--- config.mk ---
export PLATFORM = ihp-sg13g2
export DESIGN_NAME = prim_ram_2p_fifo_ctrl
export DESIGN_NICKNAME = d
export VERILOG_FILES = /design/src/rtl/prim_ram_2p_fifo_pkg.sv /design/src/rtl/prim_ram_2p_fifo_outbuf.sv /design/src/rtl/prim_ram_2p_fifo_ctrl.sv
export SDC_FILE = /design/constraint.sdc
export NUM_CORES = 1
export LEC_CHECK = 0
export BUFFER_PORTS_ARGS = -buffer_cell sg13g2_buf_2
export CORE_MARGIN = 20
export CORE_UTILIZATION = 45
export CTS_CLUSTER_DIAMETER = 200
export DETAILED_ROUTE_END_ITERATION = 12
export PLACE_DENSITY = 0.71
export REMOVE_ABC_BUFFERS = 1
export SETUP_SLACK_MARGIN = 0.5
export SLEW_MARGIN = 20
export SYNTH_ARGS = -nofsm -noshare
export SYNTH_HDL_FRONTEND = slang
export SYNTH_HIERARCHICAL = 1
export SYNTH_SLANG_ARGS = --single-unit
export TNS_END_PERCENT = 5
--- constraint.sdc ---
create_clock -name clk_i -period 2.7 [get_ports clk_i]
set_clock_uncertainty 0.05 [all_clocks]
set_input_delay 0 -clock clk_i [delete_from_list [all_inputs] [get_ports clk_i]]
set_output_delay 0 -clock clk_i [all_outputs]
set_load 0.01 [all_outputs]
--- src/rtl/prim_ram_2p_fifo_pkg.sv ---
// Shared types for the 2-port-RAM FIFO controller: output buffer size and
// wrap-aware pointer (index + phase) handling for arbitrary depths.
package prim_ram_2p_fifo_pkg;

    localparam int OutBufDepth = 2;
    localparam int MaxAw       = 16;

    typedef struct packed {
        logic             phase;
        logic [MaxAw-1:0] idx;
    } ptr_t;

    // Depth need not be a power of two, so the wrap point is explicit.
    function automatic ptr_t ptr_inc(input ptr_t p, input int depth);
        ptr_t r;
        if (p.idx == MaxAw'(depth - 1)) begin
            r.idx   = '0;
            r.phase = ~p.phase;
        end else begin
            r.idx   = p.idx + MaxAw'(1);
            r.phase = p.phase;
        end
        return r;
    endfunction

endpackage

--- src/rtl/prim_ram_2p_fifo_outbuf.sv ---
// Two-entry output buffer; entry 0 is the head and drives data_o directly
// from a register.
module prim_ram_2p_fifo_outbuf
    import prim_ram_2p_fifo_pkg::*;
#(
    parameter int Width = 32
) (
    input  logic             clk_i,
    input  logic             rst_ni,
    input  logic             clr_i,
    input  logic             push_i,
    input  logic [Width-1:0] data_i,
    input  logic             pop_i,
    output logic [Width-1:0] data_o,
    output logic             valid_o,
    output logic [1:0]       cnt_o
);

    logic [Width-1:0] d0_q, d0_d, d1_q, d1_d;
    logic [1:0]       cnt_q, cnt_d;
    logic             pop_eff, push_eff;

    assign pop_eff  = pop_i && (cnt_q != 2'd0);
    assign push_eff = push_i && ((cnt_q != 2'(OutBufDepth)) || pop_eff);

    always_comb begin
        d0_d  = d0_q;
        d1_d  = d1_q;
        cnt_d = cnt_q;
        if (clr_i) begin
            cnt_d = 2'd0;
        end else begin
            case ({push_eff, pop_eff})
                2'b10: begin
                    if (cnt_q == 2'd0) d0_d = data_i;
                    else               d1_d = data_i;
                    cnt_d = cnt_q + 2'd1;
                end
                2'b01: begin
                    if (cnt_q == 2'd2) d0_d = d1_q;
                    cnt_d = cnt_q - 2'd1;
                end
                2'b11: begin
                    // Count is unchanged; the new entry lands behind whatever stays.
                    if (cnt_q == 2'd1) begin
                        d0_d = data_i;
                    end else begin
                        d0_d = d1_q;
                        d1_d = data_i;
                    end
                end
                default: ;
            endcase
        end
    end

    always_ff @(posedge clk_i or negedge rst_ni) begin
        if (!rst_ni) begin
            d0_q  <= '0;
            d1_q  <= '0;
            cnt_q <= 2'd0;
        end else begin
            d0_q  <= d0_d;
            d1_q  <= d1_d;
            cnt_q <= cnt_d;
        end
    end

    assign data_o  = d0_q;
    assign valid_o = (cnt_q != 2'd0);
    assign cnt_o   = cnt_q;

endmodule

--- src/rtl/prim_ram_2p_fifo_ctrl.sv ---
// FIFO controller driving an external dual-port SRAM (A write, B read).
// Define PRIM_RAM_2P_FIFO_BYPASS_EN to let pushes skip the RAM when it is empty.
module prim_ram_2p_fifo_ctrl
    import prim_ram_2p_fifo_pkg::*;
#(
    parameter  int Width  = 32,
    parameter  int Depth  = 128,
    localparam int Aw     = $clog2(Depth),
    localparam int DepthW = $clog2(Depth + 3)
) (
    input  logic              clk_i,
    input  logic              rst_ni,
    input  logic              clr_i,
    input  logic              wvalid_i,
    output logic              wready_o,
    input  logic [Width-1:0]  wdata_i,
    output logic              rvalid_o,
    input  logic              rready_i,
    output logic [Width-1:0]  rdata_o,
    output logic [DepthW-1:0] depth_o,
    output logic              ram_a_req_o,
    output logic              ram_a_write_o,
    output logic [Aw-1:0]     ram_a_addr_o,
    output logic [Width-1:0]  ram_a_wdata_o,
    output logic [Width-1:0]  ram_a_wmask_o,
    output logic              ram_b_req_o,
    output logic              ram_b_write_o,
    output logic [Aw-1:0]     ram_b_addr_o,
    input  logic [Width-1:0]  ram_b_rdata_i
);

    localparam int CntW = $clog2(Depth + 1);

    ptr_t             wptr_q, wptr_d, rptr_q, rptr_d;
    logic             inflight_q, inflight_d;
    logic [MaxAw:0]   ptr_diff;
    logic [CntW-1:0]  ram_cnt;
    logic [1:0]       buf_cnt;
    logic [2:0]       occ;
    logic             push, pop, issue, bypass, ram_wr, buf_push;
    logic [Width-1:0] buf_data;

    // Occupancy from pointers only, so a same-cycle write is never readable yet.
    always_comb begin
        if (wptr_q.phase == rptr_q.phase) begin
            ptr_diff = {1'b0, wptr_q.idx} - {1'b0, rptr_q.idx};
        end else begin
            ptr_diff = {1'b0, wptr_q.idx} + (MaxAw + 1)'(Depth) - {1'b0, rptr_q.idx};
        end
    end
    assign ram_cnt = ptr_diff[CntW-1:0];

    assign wready_o = (ram_cnt != CntW'(Depth));
    assign push     = wvalid_i && wready_o && !clr_i;
    assign pop      = rvalid_o && rready_i && !clr_i;

`ifdef PRIM_RAM_2P_FIFO_BYPASS_EN
    assign bypass = push && (ram_cnt == '0) && !inflight_q && (buf_cnt != 2'(OutBufDepth));
`else
    assign bypass = 1'b0;
`endif

    assign ram_wr = push && !bypass;
    assign occ    = {1'b0, buf_cnt} + {2'b00, inflight_q};
    assign issue  = !clr_i && (ram_cnt != '0) && ((occ < 3'd2) || pop);

    always_comb begin
        wptr_d     = ram_wr ? ptr_inc(wptr_q, Depth) : wptr_q;
        rptr_d     = issue  ? ptr_inc(rptr_q, Depth) : rptr_q;
        inflight_d = issue;
        if (clr_i) begin
            wptr_d     = '0;
            rptr_d     = '0;
            inflight_d = 1'b0;
        end
    end

    always_ff @(posedge clk_i or negedge rst_ni) begin
        if (!rst_ni) begin
            wptr_q     <= '0;
            rptr_q     <= '0;
            inflight_q <= 1'b0;
        end else begin
            wptr_q     <= wptr_d;
            rptr_q     <= rptr_d;
            inflight_q <= inflight_d;
        end
    end

    // Bypass and RAM return are mutually exclusive (bypass needs inflight_q == 0).
    assign buf_push = !clr_i && (inflight_q || bypass);
    assign buf_data = bypass ? wdata_i : ram_b_rdata_i;

    prim_ram_2p_fifo_outbuf #(
        .Width (Width)
    ) u_outbuf (
        .clk_i   (clk_i),
        .rst_ni  (rst_ni),
        .clr_i   (clr_i),
        .push_i  (buf_push),
        .data_i  (buf_data),
        .pop_i   (pop),
        .data_o  (rdata_o),
        .valid_o (rvalid_o),
        .cnt_o   (buf_cnt)
    );

    assign depth_o = DepthW'(ram_cnt) + DepthW'(buf_cnt) + DepthW'(inflight_q);

    assign ram_a_req_o   = ram_wr;
    assign ram_a_write_o = 1'b1;
    assign ram_a_addr_o  = wptr_q.idx[Aw-1:0];
    assign ram_a_wdata_o = wdata_i;
    assign ram_a_wmask_o = '1;
    assign ram_b_req_o   = issue;
    assign ram_b_write_o = 1'b0;
    assign ram_b_addr_o  = rptr_q.idx[Aw-1:0];

endmodule

# ---- Word-level counts from Yosys, hierarchy flattened
# Cells that the tools add are included.
dict set report word_totals {
  register_bits 101
  inputBits 69
  output_inout_bits 124
  wordCells 79
}
dict set report classes {
  add_sub_neg 10
  order_cmp 1
  eq_ne 14
  n_mux 17
  n_bitwise 3
  reduce_logical 26
}
# op count
set ops {}
lappend ops {{$mux W32} 5}
lappend ops {{$mux W17} 6}
lappend ops {{$pmux W32 S3} 1}
lappend ops {{$pmux W32 S2} 1}
lappend ops {{$add A16 B1 Y16 const B} 2}
lappend ops {{$eq A16 B7 Y1 const B} 2}
lappend ops {{$sub A8 B8 Y8} 2}
lappend ops {{$reduce_bool A2 Y1} 6}
lappend ops {{$logic_and A1 B1 Y1} 9}
lappend ops {{$add A8 B1 Y8} 1}
lappend ops {{$add A8 B2 Y8} 1}
lappend ops {{$add A8 B8 Y8 const B} 1}
lappend ops {{$mux W8} 1}
lappend ops {{$ne A8 B8 Y1 const B} 1}
lappend ops {{$reduce_and A4 Y1} 2}
lappend ops {{$reduce_bool A8 Y1} 1}
lappend ops {{$eq A2 B2 Y1 const B} 3}
lappend ops {{$ne A2 B2 Y1 const B} 3}
lappend ops {{$reduce_bool A3 Y1} 2}
lappend ops {{$eq A2 B1 Y1 const B} 2}
lappend ops {{$ne A2 B1 Y1 const B} 2}
lappend ops {{$pmux W2 S2} 1}
lappend ops {{$reduce_and A2 Y1} 2}
lappend ops {{$add A2 B1 Y3} 1}
lappend ops {{10 further kinds} 13}

# ---- Depth between registers and ports, before layout
dict set report depth {
  word_depth 9
  ltp_mapped 13
  depth_no_buf 9
}

# ---- By module
# Netlist, hierarchy kept.
# module n_inst cells_each area_each_um2 seq_area_each_um2
set by_module_without_submodules {}
lappend by_module_without_submodules {prim_ram_2p_fifo_ctrl 1 445 5631.8 1714.6}
lappend by_module_without_submodules {prim_ram_2p_fifo_outbuf 1 193 5405.1 3233.3}

# ---- Least setup slack after synthesis
# OpenSTA, ideal clock, no wires.
dict set report synth_timing {
  path_kind {register to register}
  startpoint {register wptr_q (netlist bit ram_a_addr_o[0])}
  endpoint {register wptr_q[10] (netlist name)}
  setup_ns 0.126
  t_arrival_ns 1.742
  t_required_ns 2.524
  path_slack_ns 0.782
  stages_incl_launch_ff 13
  path_buffers 3
  synth_period_minus_slack_ns 1.918
  cell_sequence {dfrbpq_1 nand2b_2 and3_1 buf_1 nor4_1 nor3_2 mux2_1 a21o_1 o21ai_1 buf_4 buf_2 o21ai_1 a21oi_1}
}
dict set report synth_between {
  elab_chain_len 7
  elab_cells_between_ends 13
  classes_between {add/sub (4); eq/ne (2); mux (4); reduce/logical (3)}
}
# item line
set synth_lines {}
lappend synth_lines {{start: declaration} prim_ram_2p_fifo_ctrl.sv:34} ;# ptr_t wptr_q, wptr_d, rptr_q, rptr_d;
lappend synth_lines {{start signal: assignment} prim_ram_2p_fifo_ctrl.sv:84} ;# wptr_q <= wptr_d;
lappend synth_lines {{$add A8 B8 Y8} prim_ram_2p_fifo_ctrl.sv:48} ;# ptr_diff = {1'b0, wptr_q.idx} + (MaxAw + 1)'(Depth) - {1'b0, rptr_q.idx};
lappend synth_lines {{$sub A8 B8 Y8} prim_ram_2p_fifo_ctrl.sv:48}
lappend synth_lines {{$mux W8} prim_ram_2p_fifo_ctrl.sv:45} ;# if (wptr_q.phase == rptr_q.phase) begin
lappend synth_lines {{$ne A8 B8 Y1} prim_ram_2p_fifo_ctrl.sv:53} ;# assign wready_o = (ram_cnt != CntW'(Depth));
lappend synth_lines {{$logic_and A1 B1 Y1 (2 in series)} prim_ram_2p_fifo_ctrl.sv:54} ;# assign push = wvalid_i && wready_o && !clr_i;
lappend synth_lines {{$reduce_bool A2 Y1 (no line)} n/a}
# Several ways; a longest one is shown, not always the timed one. The select of a mux whose other input is x is not followed.
# A chain may end at the register's enable or synchronous reset.

# ---- Final worst setup path
dict set report layout_timing {
  startpoint {register wptr_q (netlist bit ram_a_addr_o[2])}
  endpoint {register wptr_q (netlist bit ram_a_addr_o[2])}
}
# Same word-level chain as after synthesis.

==> out/metrics.csv <==
stage,metric,value,unit
placement,dp.cells,704,
run_status,status,"finished, violations left",
routing,routed_via_density,6.30,
run,maxCapViolations,0,
clock_tree,root_buffer,buf_8,
power,irDropWorstVdd,0.00620,V
yosys,ys_ff_latch,101,
routing,drt_first_pass_iters,4,
routing,dr_wl_metal3,11400,um
yosys,ys_warn_count,4,
yosys,synthTopCellsByArea,"dfrbpq_1, mux2_1, buf_1",
power,powerDensity,432,nW/um^2
final_layout,antenna_cells,0,
sta,rsz0062_at_grt,true,
yosys,muxShareOfSynthArea,17.1,%
grt,grt_overflow_total,0,
yosys,ys.flop_type,dfrbpq_1,
sta,fanout_violations,1,
routing,routed_wl,25100,um
worst_setup_path,cp_data_arrival_time,2.25,ns
routing,metal4WireLength,936,um
yosys,yosys.area.top_type,dfrbpq_1,
sta,tns,0,ns
routing,wl_per_cell,30.4,um
sta,tightest_slew,0.429,ns
routing,drtAntennaViolNets,0,
placement,io_buffers,94,
routing,metal2_length,12600,um
final_layout,final_cells,826,
sta,setup_viol,0,
worst_setup_path,max_stage_delay,0.23,ns
run_status,violations,fanout limit,
die,start_util,46.8,%
sta,slew_headroom,82.9,%
yosys,ys_seq_area_share,44.8,%
worst_setup_path,worst_setup_path_start_kind,flop,
placement,hpwl,17000,um
routing,drc,0,
grt,grt_pass1_vias,5346,
yosys,synth_commonest_cells,"mux2_1, dfrbpq_1, buf_1, o21ai_1",
die,core,23600,sq um
sta,period_share,79.1,%
final_layout,fill_cells,1171,
clock_tree,clkSinkCount,101,
die,io_pins,193,
grt,grt_first_pass_wirelength,37900,um
yosys,synth_xor_area_share,3.16,%
routing,via_count,5205,
yosys,synthDistinctLibCells,36,
worst_setup_path,critical_path_peak_fanout,8,
worst_setup_path,path_buf_inv,6,
grt,antenna_found_initial,0,
sta,slew_violations,0,
final_layout,syn_to_final_growth,23.9,%
power,power.total,0.00591,W
die,nWellTaps,0,
power,p_leak,733,nW
yosys,yosys.area_share.simple,15.3,%
die,core.rowCount,40,
clock_tree,clock_path_buffers,2,
worst_setup_path,cpLargestDelayFamily,buffers and inverters,
die,dieArea,38700,sq um
die,die_h,197,um
clock_tree,clk_latency,0.29,ns
yosys,syn-mean-instance-area,17.3,sq um
clock_tree,cts_tree,done,
worst_setup_path,critPathKind,reg -> reg,
sta,finalHoldViolations,0,
yosys,syn-cell-area,11000,sq um
worst_setup_path,setup.worst_path.end_class,flop,
routing,initialDrtViolationCount,277,
worst_setup_path,required,2.81,ns
sta,min_period,2.13,ns
die,die_w,197,um
final_layout,final_layout_size_suffix_gt1_share,17.3,%
yosys,synth_comb_area_leader,multiplexers,
final_layout,finish.net_count,886,
worst_setup_path,crit_chain,"inv_1, a221oi_1, buf_2, nor4_2, nor3_2, buf_2, mux2_1, a21o_1, o21ai_1, buf_1, buf_2, buf_1, o21ai_1, a21oi_1",
yosys,postSynthCellCount,638,
sta,timing.fmax,0.468,GHz
clock_tree,numCtsBuffers,17,
worst_setup_path,crit_top_cell,buf_2,
yosys,synth_top_area_share,44.8,%
grt,grt_max_degree,17,
hold_path,hp-class,in -> reg,
placement,place_congestion,0.586,
yosys,synth_compound_area_share,8.96,%
clock_tree,worst_setup_hold_path_clk_slew,0.03,ns
clock_tree,h-tree-depth,4,
yosys,yosysMostFrequentCell,mux2_1,
grt,grt_usage,8.44,%
worst_setup_path,critPathSlowestCell,dfrbpq_2,
-- flip-flops by register name, indices dropped and copies added, names as in the netlist --
register and count:
inflight_q 1, ram_a_addr_o 7, ram_b_addr_o 7, rptr_q 10, u_outbuf/cnt_o 2, u_outbuf/d1_q 32
u_outbuf/data_o 32, wptr_q 10
-- final cells by class --
type                       count  area, sq um  share of cell area [%]
timing repair buffer         244         2600                    19.0
inverter                      19          103                   0.756
clock buffer                  17          749                    5.48
multi-input combinational    400         4960                    36.3
sequential                   101         4950                    36.2
clock inverter                11         59.9                   0.438
tie                           34          247                    1.80
-- power by group --
part,internal (W),switching [W]
Combinational,0.000875,0.000844
Clock,0.000899,0.000448
Sequential,0.00267,0.000174
Total,0.00444,0.00147
-- metal layers --
layer | up-vias | part of all wire (%) | track usage [%]
Metal1 | 2567 | - | -
Metal2 | 2490 | 50 | 20.1
Metal3 | 136 | 45 | 13.8
Metal4 | 12 | 3.7 | 0.400
Metal5 | - | 0.46 | 0.162
-- worst reg2reg max path: stages, from the launching register on --
cell and delay, ns:
dfrbpq_2 0.23, inv_1 0.09, a221oi_1 0.16, buf_2 0.16, nor4_2 0.06, nor3_2 0.14, buf_2 0.13, mux2_1 0.19
a21o_1 0.15, o21ai_1 0.19, buf_1 0.12, buf_2 0.12, buf_1 0.10, o21ai_1 0.07, a21oi_1 0.06
-- final timing paths --
kind                                       end  cells past startpoint  slack [ns]           startpoint
max                            ram_a_addr_o[2]                     14        0.57      ram_a_addr_o[2]
min                          u_outbuf/cnt_o[0]                      5        0.06             rready_i
max reg2reg                    ram_a_addr_o[2]                     14        0.57      ram_a_addr_o[2]
min reg2reg                u_outbuf/data_o[29]                      1        0.27  u_outbuf/data_o[29]
max in group asynchronous  u_outbuf/data_o[30]                      5        1.59               rst_ni
min in group asynchronous      ram_a_addr_o[6]                      2        0.28               rst_ni
-- cell usage in the layout, fill, tap and decap left out, types with 4 or more instances in the layout --
cell	n
buf_16	16
nand2_1	31
nor4_2	4
xor2_1	5
nor2_1	28
dlygate4sd3_1	67
or2_1	5
tiehi	33
nor4_1	8
dfrbpq_1	98
a21oi_2	4
or4_1	6
buf_2	104
nand3_1	19
nor3_1	5
a221oi_1	7
and2_1	5
inv_1	30
a21oi_1	32
nand4_1	15
nor2b_1	8
xnor2_1	19
o21ai_1	39
or3_1	17
buf_1	70
mux2_1	104
nand2b_1	7
a21o_1	12
-- cells by family after synthesis --
| kind of cell | Yosys count |
|---|---|
| multiplexers | 104 |
| AND/OR/NAND/NOR | 175 |
| XOR/XNOR | 24 |
| buffers and inverters | 135 |
| other | 2 |
| flip-flops | 101 |
| AO/OA/AOI/OAI | 97 |
-- per-stage QoR --
stage | hold slack (ns) | instance area, sq um | util [%] | worst slack (ns)
after floorplan | -0.0500 | 10200 | - | -0.0167
after global placement | -0.0494 | 11500 | 48.7 | 0.372
after detailed placement | -0.0494 | 11500 | 48.7 | 0.245
after CTS | 0.0473 | 13500 | 57.1 | 0.440
after global routing | 0.0752 | 13700 | 58.0 | 0.412
final | 0.0646 | 13700 | 58.0 | 0.565
-- repair_timing --
| action | CTS | global route |
|---|---|---|
| pin swaps | 3 | 9 |
| gates resized for setup | 3 | 13 |
| endpoints found under the hold margin | 109 | 0 |
| hold buffers | 67 | 0 |
| endpoints found under the setup margin | 30 | 35 |
| setup buffers | 10 | 17 |
| gates cloned | 0 | 0 |
(Power assumes the default switching activity.)
